## src/rtl/alu_share_ctrl.sv

```systemverilog
// alu_share_ctrl: round-robin sequencer for one shared combinational ALU.
// Two requesters (0 = main datapath, 1 = branch/address unit) compete for
// the ALU. The winner's op and operands are latched and drive the ALU for
// one cycle, or for MUL_LAT cycles on multiply. The result is then
// registered and returned with a one-cycle done pulse.
module alu_share_ctrl #(
  parameter int W       = 32,
  parameter int MUL_LAT = 3
) (
  input  logic         clk,
  input  logic         rst_n,
  input  logic         req0,
  input  logic [3:0]   op0,
  input  logic [W-1:0] a0,
  input  logic [W-1:0] b0,
  input  logic         req1,
  input  logic [3:0]   op1,
  input  logic [W-1:0] a1,
  input  logic [W-1:0] b1,
  output logic         done0,
  output logic         done1,
  output logic [W-1:0] rsp_data,
  output logic         rsp_zero,
  output logic         rsp_err,
  output logic         busy,
  output logic [3:0]   alu_cntrl,
  output logic [W-1:0] data_1,
  output logic [W-1:0] data_2,
  input  logic [W-1:0] alu_out,
  input  logic         zero
);

  typedef enum logic [1:0] {IDLE, EXEC, RESP} state_e;

  localparam logic [3:0] OP_MUL  = 4'b0100;
  localparam logic [3:0] MUL_CNT = 4'(MUL_LAT - 1);

  state_e       state_q, state_d;
  logic         rr_q, rr_d;
  logic         id_q, id_d;
  logic [3:0]   cnt_q, cnt_d;
  logic [3:0]   cntrl_q, cntrl_d;
  logic [W-1:0] d1_q, d1_d;
  logic [W-1:0] d2_q, d2_d;
  logic [W-1:0] rsp_data_q, rsp_data_d;
  logic         rsp_zero_q, rsp_zero_d;
  logic         rsp_err_q, rsp_err_d;

  logic         gnt_id;
  logic [3:0]   gnt_op;

  // Winner when in IDLE: lone requester, else the round-robin pointer.
  always_comb begin
    gnt_id = (req0 && req1) ? rr_q : req1;
    gnt_op = gnt_id ? op1 : op0;
  end

  // State register.
  always_ff @(posedge clk or negedge rst_n) begin
    if (!rst_n) begin
      state_q <= IDLE;
    end else begin
      state_q <= state_d;
    end
  end

  // Datapath registers: latched grant, ALU drive, response and arbiter pointer.
  always_ff @(posedge clk or negedge rst_n) begin
    if (!rst_n) begin
      rr_q       <= 1'b0;
      id_q       <= 1'b0;
      cnt_q      <= '0;
      cntrl_q    <= '0;
      d1_q       <= '0;
      d2_q       <= '0;
      rsp_data_q <= '0;
      rsp_zero_q <= 1'b0;
      rsp_err_q  <= 1'b0;
    end else begin
      rr_q       <= rr_d;
      id_q       <= id_d;
      cnt_q      <= cnt_d;
      cntrl_q    <= cntrl_d;
      d1_q       <= d1_d;
      d2_q       <= d2_d;
      rsp_data_q <= rsp_data_d;
      rsp_zero_q <= rsp_zero_d;
      rsp_err_q  <= rsp_err_d;
    end
  end

  // Next-state logic: grant in IDLE, count down in EXEC, release in RESP.
  always_comb begin
    state_d    = state_q;
    rr_d       = rr_q;
    id_d       = id_q;
    cnt_d      = cnt_q;
    cntrl_d    = cntrl_q;
    d1_d       = d1_q;
    d2_d       = d2_q;
    rsp_data_d = rsp_data_q;
    rsp_zero_d = rsp_zero_q;
    rsp_err_d  = rsp_err_q;
    unique case (state_q)
      IDLE: begin
        if (req0 || req1) begin
          id_d    = gnt_id;
          cntrl_d = gnt_op;
          d1_d    = gnt_id ? a1 : a0;
          d2_d    = gnt_id ? b1 : b0;
          cnt_d   = (gnt_op == OP_MUL) ? MUL_CNT : '0;
          state_d = EXEC;
        end
      end
      EXEC: begin
        if (cnt_q != '0) begin
          cnt_d = cnt_q - 4'd1;
        end else begin
          // Illegal ops report a fixed zero result so whatever the ALU
          // produced for an unknown code never reaches the requester.
          if (cntrl_q <= OP_MUL) begin
            rsp_data_d = alu_out;
            rsp_zero_d = zero;
            rsp_err_d  = 1'b0;
          end else begin
            rsp_data_d = '0;
            rsp_zero_d = 1'b1;
            rsp_err_d  = 1'b1;
          end
          state_d = RESP;
        end
      end
      RESP: begin
        rr_d    = ~id_q;
        state_d = IDLE;
      end
      default: state_d = IDLE;
    endcase
  end

  // Outputs: done pulses decoded from RESP, everything else from registers.
  always_comb begin
    done0     = (state_q == RESP) && !id_q;
    done1     = (state_q == RESP) &&  id_q;
    busy      = (state_q != IDLE);
    rsp_data  = rsp_data_q;
    rsp_zero  = rsp_zero_q;
    rsp_err   = rsp_err_q;
    alu_cntrl = cntrl_q;
    data_1    = d1_q;
    data_2    = d2_q;
  end

endmodule

```

## config.mk

```make
export PLATFORM = asap7
export DESIGN_NAME = alu_share_ctrl
export DESIGN_NICKNAME = d
export VERILOG_FILES = /design/src/rtl/alu_share_ctrl.sv
export SDC_FILE = /design/constraint.sdc
export NUM_CORES = 1
export LEC_CHECK = 0
export BUFFER_PORTS_ARGS = -buffer_cell BUFx2_ASAP7_75t_R
export CORE_UTILIZATION = 45
export CORNER = TC
export CTS_CLUSTER_SIZE = 24
export DETAILED_ROUTE_END_ITERATION = 6
export PLACE_DENSITY_LB_ADDON = 0.3
export REMOVE_ABC_BUFFERS = 1
export SYNTH_ARGS = -nofsm -noshare
export SYNTH_HDL_FRONTEND = slang
export SYNTH_SLANG_ARGS = --single-unit
```

## constraint.sdc

```tcl
# times in ps, capacitances in fF
create_clock -name clk -period 690 [get_ports clk]
set_input_delay 172.5 -clock clk [delete_from_list [all_inputs] [get_ports clk]]
set_output_delay 172.5 -clock clk [all_outputs]
set_load 2 [all_outputs]
```

# Word-level counts from Yosys, hierarchy flattened
# Cells that the tools add are included.
# W data, S select, Z words.
[totals]
regBits = 110
in_bits = 173
[op_classes]
magnitude_cmp = 1
eq_ne = 6
add_sub_neg = 1
bitwise_logic = 2
reduce_logical = 13
mux = 14
[op_table]
columns = ["op", "count"]
rows = [
  ["$mux W32", 3],
  ["$mux W4", 3],
  ["$pmux W4 S2", 1],
  ["$mux W2", 3],
  ["$ne A2 B2 Y1 const B", 3],
  ["$reduce_and A2 Y1", 3],
  ["$eq A4 B3 Y1 const B", 1],
  ["$le A4 B3 Y1 const B", 1],
  ["$pmux W2 S2", 1],
  ["$reduce_bool A2 Y1", 2],
  ["$reduce_bool A4 Y1", 1],
  ["$sub A4 B1 Y4 const B", 1],
  ["$logic_and A1 B1 Y1", 3],
  ["$mux W1", 3],
  ["$reduce_and A3 Y1", 1],
  ["$eq A2 B1 Y1 const B", 1],
  ["$eq A2 B2 Y1 const B", 1],
  ["$logic_not A2 Y1", 1],
  ["$not A1 Y1", 2],
  ["$logic_not A1 Y1", 1],
  ["$logic_or A1 B1 Y1", 1],
]

# Longest topological paths before layout
# Gate-level depths: netlist of run 1.
[logic_depth]
depth_word = 7
mapped_depth = 8

# Worst setup path before layout of run 1
# No wires, ideal clock.
[synth_path]
path_type = "input -> register"
startpoint = "in req1"
endpoint = "reg cntrl_q[0] (netlist: alu_cntrl[0])"
path_slack_ps = 324.4
arrival_ps = 346.8
path_stages = 8
required_ps = 671.2
setup_ps = 18.8
cell_sequence = "BUFx3 -> INVx1 -> AO21x1 -> BUFx2 -> BUFx3 -> BUFx2 -> AO21x1 -> OA21x2"
[synth_between]
elab_chain_len = 3
elab_cells_between_ends = 5
cone_classes = "mux (2); reduce/logical (3)"
[synth_lines]
columns = ["item", "line", "source"]
rows = [
  ["start, declared", "16", "input logic req1,"],
  ["$logic_and A1 B1 Y1", "54", "gnt_id = (req0 && req1) ? rr_q : req1;"],
  ["$mux W1", "54", ""],
  ["$mux W4", "55", "gnt_op = gnt_id ? op1 : op0;"],
  ["end signal, assigned", "83", "cntrl_q <= cntrl_d;"],
  ["end, declared", "42", "logic [3:0] cntrl_q, cntrl_d;"],
]
# Several ways; a longest one is shown, not always the timed one.
# A chain may end at the register's enable or synchronous reset.

# Worst setup path in the final report of run 1
[layout_path]
startpoint = "reg state_q[1]"
endpoint = "out done1"
[layout_between]
elab_chain_len = 2
[layout_lines]
columns = ["item", "line", "source"]
rows = [
  ["start, declared", "38", "state_e state_q, state_d;"],
  ["start signal, assigned", "63", "state_q <= state_d;"],
  ["$eq A2 B2 Y1", "144", "done1 = (state_q == RESP) && id_q;"],
  ["$logic_and A1 B1 Y1", "144", ""],
  ["end, declared", "21", "output logic done1,"],
]
# Every way passes these cells.

==> results of run 1 <==
## power breakdown
group          internal (uW)  total [uW]  leakage [uW]  switching (uW)
logic                    278         533        0.0547             256
clock network           34.6        92.9       0.00177            58.2
registers                301         333        0.0191            31.5
## layout make-up
cell class                      count  area share
Inverter                          114      0.0455
Clock buffer                       13      0.0119
Timing Repair Buffer              282       0.188
Multi-Input combinational cell    340       0.305
Sequential cell                   110       0.378
Clock inverter                      3     0.00211
Tie cell                          110      0.0436
Tap cell                          100      0.0264
## worst paths after layout
kind	end	slack, ps	cells after the start
min in group asynchronous	rsp_data[31]	137	1
worst min-delay path	rsp_err	57	1
worst max register to register	rsp_data[1]	333	6
worst max-delay path	done1	267	3
worst min register to register	rsp_err	57	1
max in group asynchronous	rsp_data[4]	416	2
## kinds of logic (layout without fill, tap and decap cells)
group,Yosys count,after routing
compound gates,185,185
flops,110,110
other cells,1,110
buf+inv,157,412
simple gates,155,155
## routing by layer
metal  vias up  share of wire  wire length, um  global-route usage
M4         119           0.17              327              0.0575
M5           0          0.058              115              0.0382
M3         509           0.42              833               0.174
M7           -              0                0                   0
M6           0              0                0                   0
M2        3443           0.35              701               0.220
M1        2588              -                -                   -
## synthesized netlist by cell type
library cell,instances
OA21x2,69
AO32x1,1
NAND3x1,1
TIEHIx1,1
OR3x2,1
AO21x1,72
BUFx6f,3
OR2x2,67
BUFx3,2
DFFASRHQNx1,110
OAI22x1,1
OR4x1,3
INVx3,1
AND3x1,71
AND3x4,1
AO22x1,4
AO211x2,2
AO22x2,28
NOR2x1,2
AND2x2,3
AND4x1,1
AOI221x1,1
AOI211x1,1
AOI21x1,2
OR3x1,1
OAI21x1,1
NAND2x1,4
BUFx2,38
OA211x2,2
INVx1,113
AOI22x1,1
## registers in the layout, indices dropped and copies added, names as in the netlist
register / flops
cnt_q: 4
rr_q: 1
data_1: 32
rsp_err: 1
rsp_data: 32
rsp_zero: 1
state_q: 2
data_2: 32
alu_cntrl: 4
id_q: 1
## stage by stage
| step | instances | hold slack (ps) |
|---|---|---|
| 2_1_floorplan | 674 | 55.2 |
| 3_3_place_gp | 1056 | 56.5 |
| 3_5_place_dp | 1056 | 59.1 |
| 4_1_cts | 1072 | 58.0 |
| 5_1_grt | 1072 | 59.6 |
| 6_report | 1072 | 56.9 |
==> impl_results.md, run 1 <==
- Setup-failing EPs final: 0
- Area post-placement: 109 um2
- Routed WL per cell: 1.84 um
- Die H: 15.6 um
- Peak VDD IR: 0.00231 V
- Crit Path Class: register to primary output
- CTS sink count: 110
- Post-synthesis cell area: 83.7 um2
- Final instance area: 110 um2
- Crit end category: primary output
- Total global-route track usage: 0.0983
- Final setup TNS: 0 ps
- Die area: 245 um2
- Synth top area cells: DFFASRHQNx1 (50%), OA21x2 (8.4%), AO21x1 (7.5%)
- Layout cell share with drive strength beyond 1: 0.487
- Initial drt markers: 88
- Nature of the critical path startpoint: register
- Routed WL: 1980 um
- RSZ-0062 raised after global routing: no
- ANT cells: 0
- Endpoints failing hold: 0
- # port buffers: 277
- Final Skew: 5.17 ps
- Req. time, crit path: 518 ps
- Netlist cell types: 31
- Vias in the first global route: 6482
- DP HPWL: 1500 um
- Post-synthesis compound-gate area fraction: 0.236
- HP Class: register to register
- Synth Instances: 608
- Die width: 15.6 um
- # fillers: 1030
- First-pass detailed-route iteration total: 4
- Clock Root Buffer: BUFx4
- Post-CTS setup buffers: 0
- CTS buffer count: 9
- Adder-cell share of the synthesized area: 0
- Lkg Pwr: 0.0756 uW
- Maximum buffer depth of the clock tree: 2
- Hold_buf cts: 0
- CP arrival: 251 ps
- Sequential fraction of the synthesis area: 0.498
- Routability cong.: 0.556
- Setup WS pre-CTS: 195 ps
- Pwr Density: 8690 mW/mm2
- Area of the multi-input gates: 33.6 um2
- Slew margin rel.: 0.209
- Detail Route Antenna Nets: 0
- Peak Freq: 2360 MHz
- Row Count: 50
- Worst path top cell family by delay: flip-flops
- Xor-xnor portion of the synthesized cell area: 0
- Max Slew Vio Count: 0
- Residual DRC: 0
- Total congestion overflow: 0
- Vias per cell: 6.21
- Area leader, netlist: DFFASRHQNx1
- CP max-delay cell: DFFASRHQNx1
- Clk Latency, worst-skew pair: 66 ps
- CTS H-Tree Depth: 3
- Post-synthesis simple-gate area fraction: 0.165
- Run status: finished, final reports clean
- CORE AREA: 184 um2
- Top cell type's share of synthesized area: 0.498
- Worst setup margin: 267 ps
- Routed vias: 6659
- Most common cell after layout, fill and taps aside: BUFx2
- Warnings, synthesis: 1
- Most frequent cells in the layout: BUFx2 (279), INVx1 (113), DFFASRHQNx1 (110), TIEHIx1 (110)
- WP buf/inv: 2
- Minimum clock period: 423 ps
- Post-CTS sizing: 0
- Sequential Area: 41.7 um2
- Pin count of the biggest net entering global routing: 78
- CP cell instances: INVx1 > AND3x1 > BUFx2
- Initial Util: 0.456
- First-pass GRT wire length: 3110 um
- Util after Layout: 0.600
- Crit Path Max Fanout: 7
- Critical Path Start: state_q[1]
- Net count, final: 1140
- Yosys reg bits: 110
- Hold_sp: rsp_err
- Tot Pwr: 959 uW
- Synthesized area per cell: 0.138 um2
- TritonCTS clock tree: built
- Worst-Margin Slew: 253 ps
- Crit-path max cell delay: 87 ps
- Area growth from synthesis to layout: 31.7%
- RR Startpoint: state_q[0]
- Ports: 278
- Max cap viols: 0
- Largest family of logic cells by synthesized area: compound AO/OA/AOI/OAI gates
- Reg clk slew, reported paths: 29 ps
- Part of the cycle the worst path needs: 0.614
Power figures use the tool's default switching activity.
==> inputs of run 2 (changes only) <==
- clock period: 690 -> 420 ps (I/O delays scaled with it)
==> impl_results.md, run 2 (synthesis gave the netlist of run 1 again) <==
- Run status: finished, final reports clean (unchanged)
- Most frequent cells in the layout: BUFx2 (276), INVx1 (113), DFFASRHQNx1 (110), TIEHIx1 (110) (was BUFx2 (279), INVx1 (113), DFFASRHQNx1 (110), TIEHIx1 (110))
- # fillers: 1025 (was 1030)
- Total global-route track usage: 0.102 (was 0.0983)
- Crit Path Class: register to primary output (unchanged)
- CTS sink count: 110 (unchanged)
- Clock Root Buffer: BUFx4 (unchanged)
- Die H: 15.6 um (unchanged)
- Die width: 15.6 um (unchanged)
- Worst setup margin: 60.1 ps (was 267 ps)
- Peak VDD IR: 0.00414 V (was 0.00231 V)
- Routability cong.: 0.562 (was 0.556)
- Residual DRC: 0 (unchanged)
- Final setup TNS: 0 ps (unchanged)
- Most common cell after layout, fill and taps aside: BUFx2 (unchanged)
- M4 WL: 327 um (unchanged)
- Vias in the first global route: 6550 (was 6482)
- Worst-Margin Slew: 135 ps (was 253 ps)
- Wire length on M2: 732 um (was 701 um)
- Initial Util: 0.456 (unchanged)
- Row Count: 50 (unchanged)
- Lkg Pwr: 0.0767 uW (was 0.0756 uW)
- Die area: 245 um2 (unchanged)
- Nature of the critical path startpoint: register (unchanged)
- Slew margin rel.: 0.577 (was 0.209)
- Detail Route Antenna Nets: 0 (unchanged)
- Endpoints failing hold: 0 (unchanged)
- Crit end category: primary output (unchanged)
- Crit Path Max Fanout: 7 (unchanged)
- Post-CTS sizing: 0 (unchanged)
- Reg clk slew, reported paths: 31 ps (was 29 ps)
- R2R depth: 6 (unchanged)
- CTS H-Tree Depth: 3 (unchanged)
- TritonCTS clock tree: built (unchanged)
- Sequential Area: 41.7 um2 (unchanged)
- Max Slew Vio Count: 0 (unchanged)
- Tot Pwr: 1580 uW (was 959 uW)
- Area growth from synthesis to layout: 32.5% (was 31.7%)
- Maximum buffer depth of the clock tree: 2 (unchanged)
- CP arrival: 255 ps (was 251 ps)
- Initial drt markers: 107 (was 88)
- First-pass GRT wire length: 3240 um (was 3110 um)
- Req. time, crit path: 315 ps (was 518 ps)
- Part of the cycle the worst path needs: 0.857
- Minimum clock period: 360 ps
- Hold_buf cts: 0 (unchanged)
- HP Class: input pin to asynchronous set/reset pin (was register to register)
- Net count, final: 1147 (was 1140)
- Routed vias: 6903 (was 6659)
- Max cap viols: 0 (unchanged)
- Final cell count without fillers: 1077 (was 1072)
- Ports: 278 (unchanged)
- CORE AREA: 184 um2 (unchanged)
- Routed WL per cell: 1.92 um (was 1.84 um)
- Pwr Density: 14300 mW/mm2 (was 8690 mW/mm2)
- Routed WL: 2070 um (was 1980 um)
- Area post-placement: 109 um2 (about the same)
- CTS buffer count: 9 (unchanged)
- Pin count of the biggest net entering global routing: 76 (was 78)
- Peak Freq: 2780 MHz
- Setup-failing EPs final: 0 (unchanged)
- DP HPWL: 1560 um (was 1500 um)
- Final Skew: 4.81 ps (was 5.17 ps)
- RSZ-0062 raised after global routing: no (unchanged)
- Final instance area: 111 um2 (was 110 um2)
- Post-Place Cells: 1063 (was 1056)
- # port buffers: 277 (unchanged)
- Layout cell share with drive strength beyond 1: 0.489 (was 0.487)
- Vias per cell: 6.41 (was 6.21)
- ANT cells: 0 (unchanged)
- M3 routed WL: 898 um (was 833 um)
- Setup WS pre-CTS: 96.1 ps (was 195 ps)
- First-pass detailed-route iteration total: 3 (was 4)
- Post-CTS setup buffers: 0 (unchanged)
- Clk Latency, worst-skew pair: 66 ps (about the same)
- Area of the multi-input gates: 33.6 um2 (unchanged)
- Total congestion overflow: 0 (unchanged)
==> run 2: per-stage QoR <==
stage	utilization	hold slack, ps
after floorplan	-	55.2
after global placement	0.596	56.6
after detailed placement	0.596	57.9
after CTS	0.604	44.7
after global routing	0.604	40.8
final	0.604	44.5
==> run 2: path summary, 6_finish.rpt <==
path / start / to / slack [ps]
max: state_q[1] / done1 / 60
min: rst_n / rsp_data[1] / 44
max reg2reg: state_q[0] / rsp_data[1] / 116
min reg2reg: rsp_zero / rsp_zero / 57
max in group asynchronous: rst_n / data_2[29] / 253
min in group clk: alu_out[25] / rsp_data[25] / 51
==> run 2: where the power goes <==
group | switching [uW] | internal [uW]
combinational | 426 | 458
clock | 101 | 52.7
sequential | 52.9 | 494
==> run 2: area by class of cell <==
cell class,count,area share
clock buffers,10,0.00985
clock inverters,4,0.00368
inverters,114,0.0452
multi-input cells,340,0.303
flip-flops and latches,110,0.376
well taps,100,0.0263
tie cells,110,0.0433
repair buffers,289,0.193
==> run 2: worst max-delay path, cell delays in order (launching register included) <==
cell         delay [ps]
DFFASRHQNx1          88
INVx1                37
AND3x1               38
BUFx2                25
==> run 2: layer usage <==
metal | track usage | up-vias | part of all wire
M5 | 0.0345 | 0 | 0.052
M3 | 0.188 | 535 | 0.43
M2 | 0.222 | 3636 | 0.35
M4 | 0.0625 | 132 | 0.16
M1 | - | 2600 | -
M7 | 0 | - | 0
M6 | 0 | 0 | 0
==> inputs of run 3 (changes only) <==
- PLACE_DENSITY: not set -> 0.76
- PLACE_DENSITY_LB_ADDON: 0.3 -> not set
==> impl_results.md, run 3 (synthesis gave the netlist of run 1 again) <==
- Net count, final: 1148 (was 1147)
- Util after Layout: 0.606 (was 0.604)
- ANT cells: 0 (unchanged)
- Post-Place Cells: 1064 (was 1063)
- CTS buffer count: 9 (unchanged)
- CTS sink count: 110 (unchanged)
- Layout cell share with drive strength beyond 1: 0.490 (was 0.489)
- Clock power share: 0.101 (was 0.097)
- Endpoints failing hold: 0 (unchanged)
- Most common cell after layout, fill and taps aside: BUFx2 (unchanged)
- Maximum buffer depth of the clock tree: 2 (unchanged)
- Routed vias: 6790 (was 6903)
- # port buffers: 277 (unchanged)
- Crit end category: primary output (unchanged)
- Lkg Pwr: 0.0772 uW (was 0.0767 uW)
- Initial Util: 0.456 (unchanged)
- Tot Pwr: 1600 uW (was 1580 uW)
- Sw Pwr: 577 uW (was 580 uW)
- Minimum clock period: 357 ps (was 360 ps)
- Die area: 245 um2 (unchanged)
- Residual DRC: 0 (unchanged)
- Routed WL: 2120 um (was 2070 um)
- CP arrival: 252 ps (was 255 ps)
- Sequential Area: 41.7 um2 (unchanged)
- Routed WL per cell: 1.97 um (was 1.92 um)
- Hold Slack: 52.5 ps (was 44.5 ps)
- Run status: finished, final reports clean (unchanged)
- Internal cell power: 1020 uW (was 1000 uW)
- Post-CTS sizing: 0 (unchanged)
- Total congestion overflow: 0 (unchanged)
- CORE AREA: 184 um2 (unchanged)
- CTS H-Tree Depth: 3 (unchanged)
- Most frequent cells in the layout: BUFx2 (278), INVx1 (113), DFFASRHQNx1 (110), TIEHIx1 (110) (was BUFx2 (276), INVx1 (113), DFFASRHQNx1 (110), TIEHIx1 (110))
- Worst-Margin Slew: 167 ps (was 135 ps)
- Max cap viols: 0 (unchanged)
- Reg clk slew, reported paths: 31 ps (about the same)
- Share of power burned in registers: 0.342 (was 0.345)
- Area of the multi-input gates: 33.6 um2 (unchanged)
- Switching part of the total: 0.361 (was 0.366)
- Nature of the critical path startpoint: register (unchanged)
- Pin count of the biggest net entering global routing: 64 (was 76)
- Die H: 15.6 um (unchanged)
- Final setup TNS: 0 ps (unchanged)
- Final Skew: 4.71 ps (was 4.81 ps)
- Clock Root Buffer: BUFx4 (unchanged)
- Clk Latency, worst-skew pair: 66 ps (about the same)
- Area growth from synthesis to layout: 32.9% (was 32.5%)
- RSZ-0062 raised after global routing: no (unchanged)
- Ports: 278 (unchanged)
- Pwr Density: 14300 mW/mm2 (about the same)
- Total global-route track usage: 0.104 (was 0.102)
- Detail Route Antenna Nets: 0 (unchanged)
- HP Class: input pin to register (was input pin to asynchronous set/reset pin)
- Final cell count without fillers: 1079 (was 1077)
- Vias per cell: 6.29 (was 6.41)
- Crit Path Class: register to primary output (unchanged)
- First-pass detailed-route iteration total: 4 (was 3)
- First-pass GRT wire length: 3260 um (was 3240 um)
- Row Count: 50 (unchanged)
- Max Slew Vio Count: 0 (unchanged)
- TritonCTS clock tree: built (unchanged)
- Hold_buf cts: 0 (unchanged)
- Combinational power share: 0.557 (was 0.558)
- Crit Path Max Fanout: 7 (unchanged)
- Vias in the first global route: 6407 (was 6550)
- DP HPWL: 1630 um (was 1560 um)
- Req. time, crit path: 315 ps (about the same)
- Initial drt markers: 129 (was 107)
- Peak VDD IR: 0.00367 V (was 0.00414 V)
- # fillers: 1047 (was 1025)
- Routability cong.: 0.575 (was 0.562)
- Part of the cycle the worst path needs: 0.850 (was 0.857)
- Peak Freq: 2800 MHz (was 2780 MHz)
- Setup-failing EPs final: 0 (unchanged)
- Post-CTS setup buffers: 0 (unchanged)
- Die width: 15.6 um (unchanged)
- Slew margin rel.: 0.477 (was 0.577)
==> run 3: critical path, stage by stage, from the launching register on <==
cell and delay [ps]:
DFFASRHQNx1 88, INVx1 35, AND3x1 37, BUFx2 25
==> run 3: layer usage <==
metal	global-route usage	routed length, um	up-vias
M3	0.181	885	535
M1	-	-	2603
M2	0.231	758	3536
M6	0	0	0
M7	0	0	-
M5	0.0417	121	0
M4	0.0650	359	116
==> run 3: metrics by stage <==
step / setup WS [ps] / instance area (um2)
finish: 62.9 / 111
global route: 51.2 / 111
CTS: 60.8 / 111
detailed placement: 74.6 / 110
global placement: 79.3 / 110
floorplan: 11.0 / 85.1
==> run 3: power groups by stage <==
stage / logic [uW] / clock network, uW / registers, uW
after floorplan: 630 / 0 / 550
after global placement: 885 / 0 / 554
after detailed placement: 891 / 0 / 557
after CTS: 895 / 164 / 547
after global routing: 932 / 173 / 553
final: 889 / 162 / 546
==> run 3: cell type report <==
class                           instances  area share
Clock buffer                           13      0.0130
Clock inverter                          2     0.00170
Inverter                              114      0.0450
Multi-Input combinational cell        340       0.302
Sequential cell                       110       0.375
Tap cell                              100      0.0262
Tie cell                              110      0.0432
Timing Repair Buffer                  290       0.194
==> run 3: path summary, 6_finish.rpt <==
| check | startpoint | to | slack [ps] | cells after the start |
|---|---|---|---|---|
| worst max-delay path | state_q[1] | done1 | 63 | 3 |
| worst min-delay path | alu_out[10] | rsp_data[10] | 52 | 2 |
| worst max register to register | state_q[0] | rsp_data[1] | 118 | 6 |
| worst min register to register | rsp_zero | rsp_zero | 57 | 1 |
| max in group asynchronous | rst_n | cnt_q[1] | 254 | 2 |
| min in group asynchronous | rst_n | rsp_data[25] | 54 | 1 |
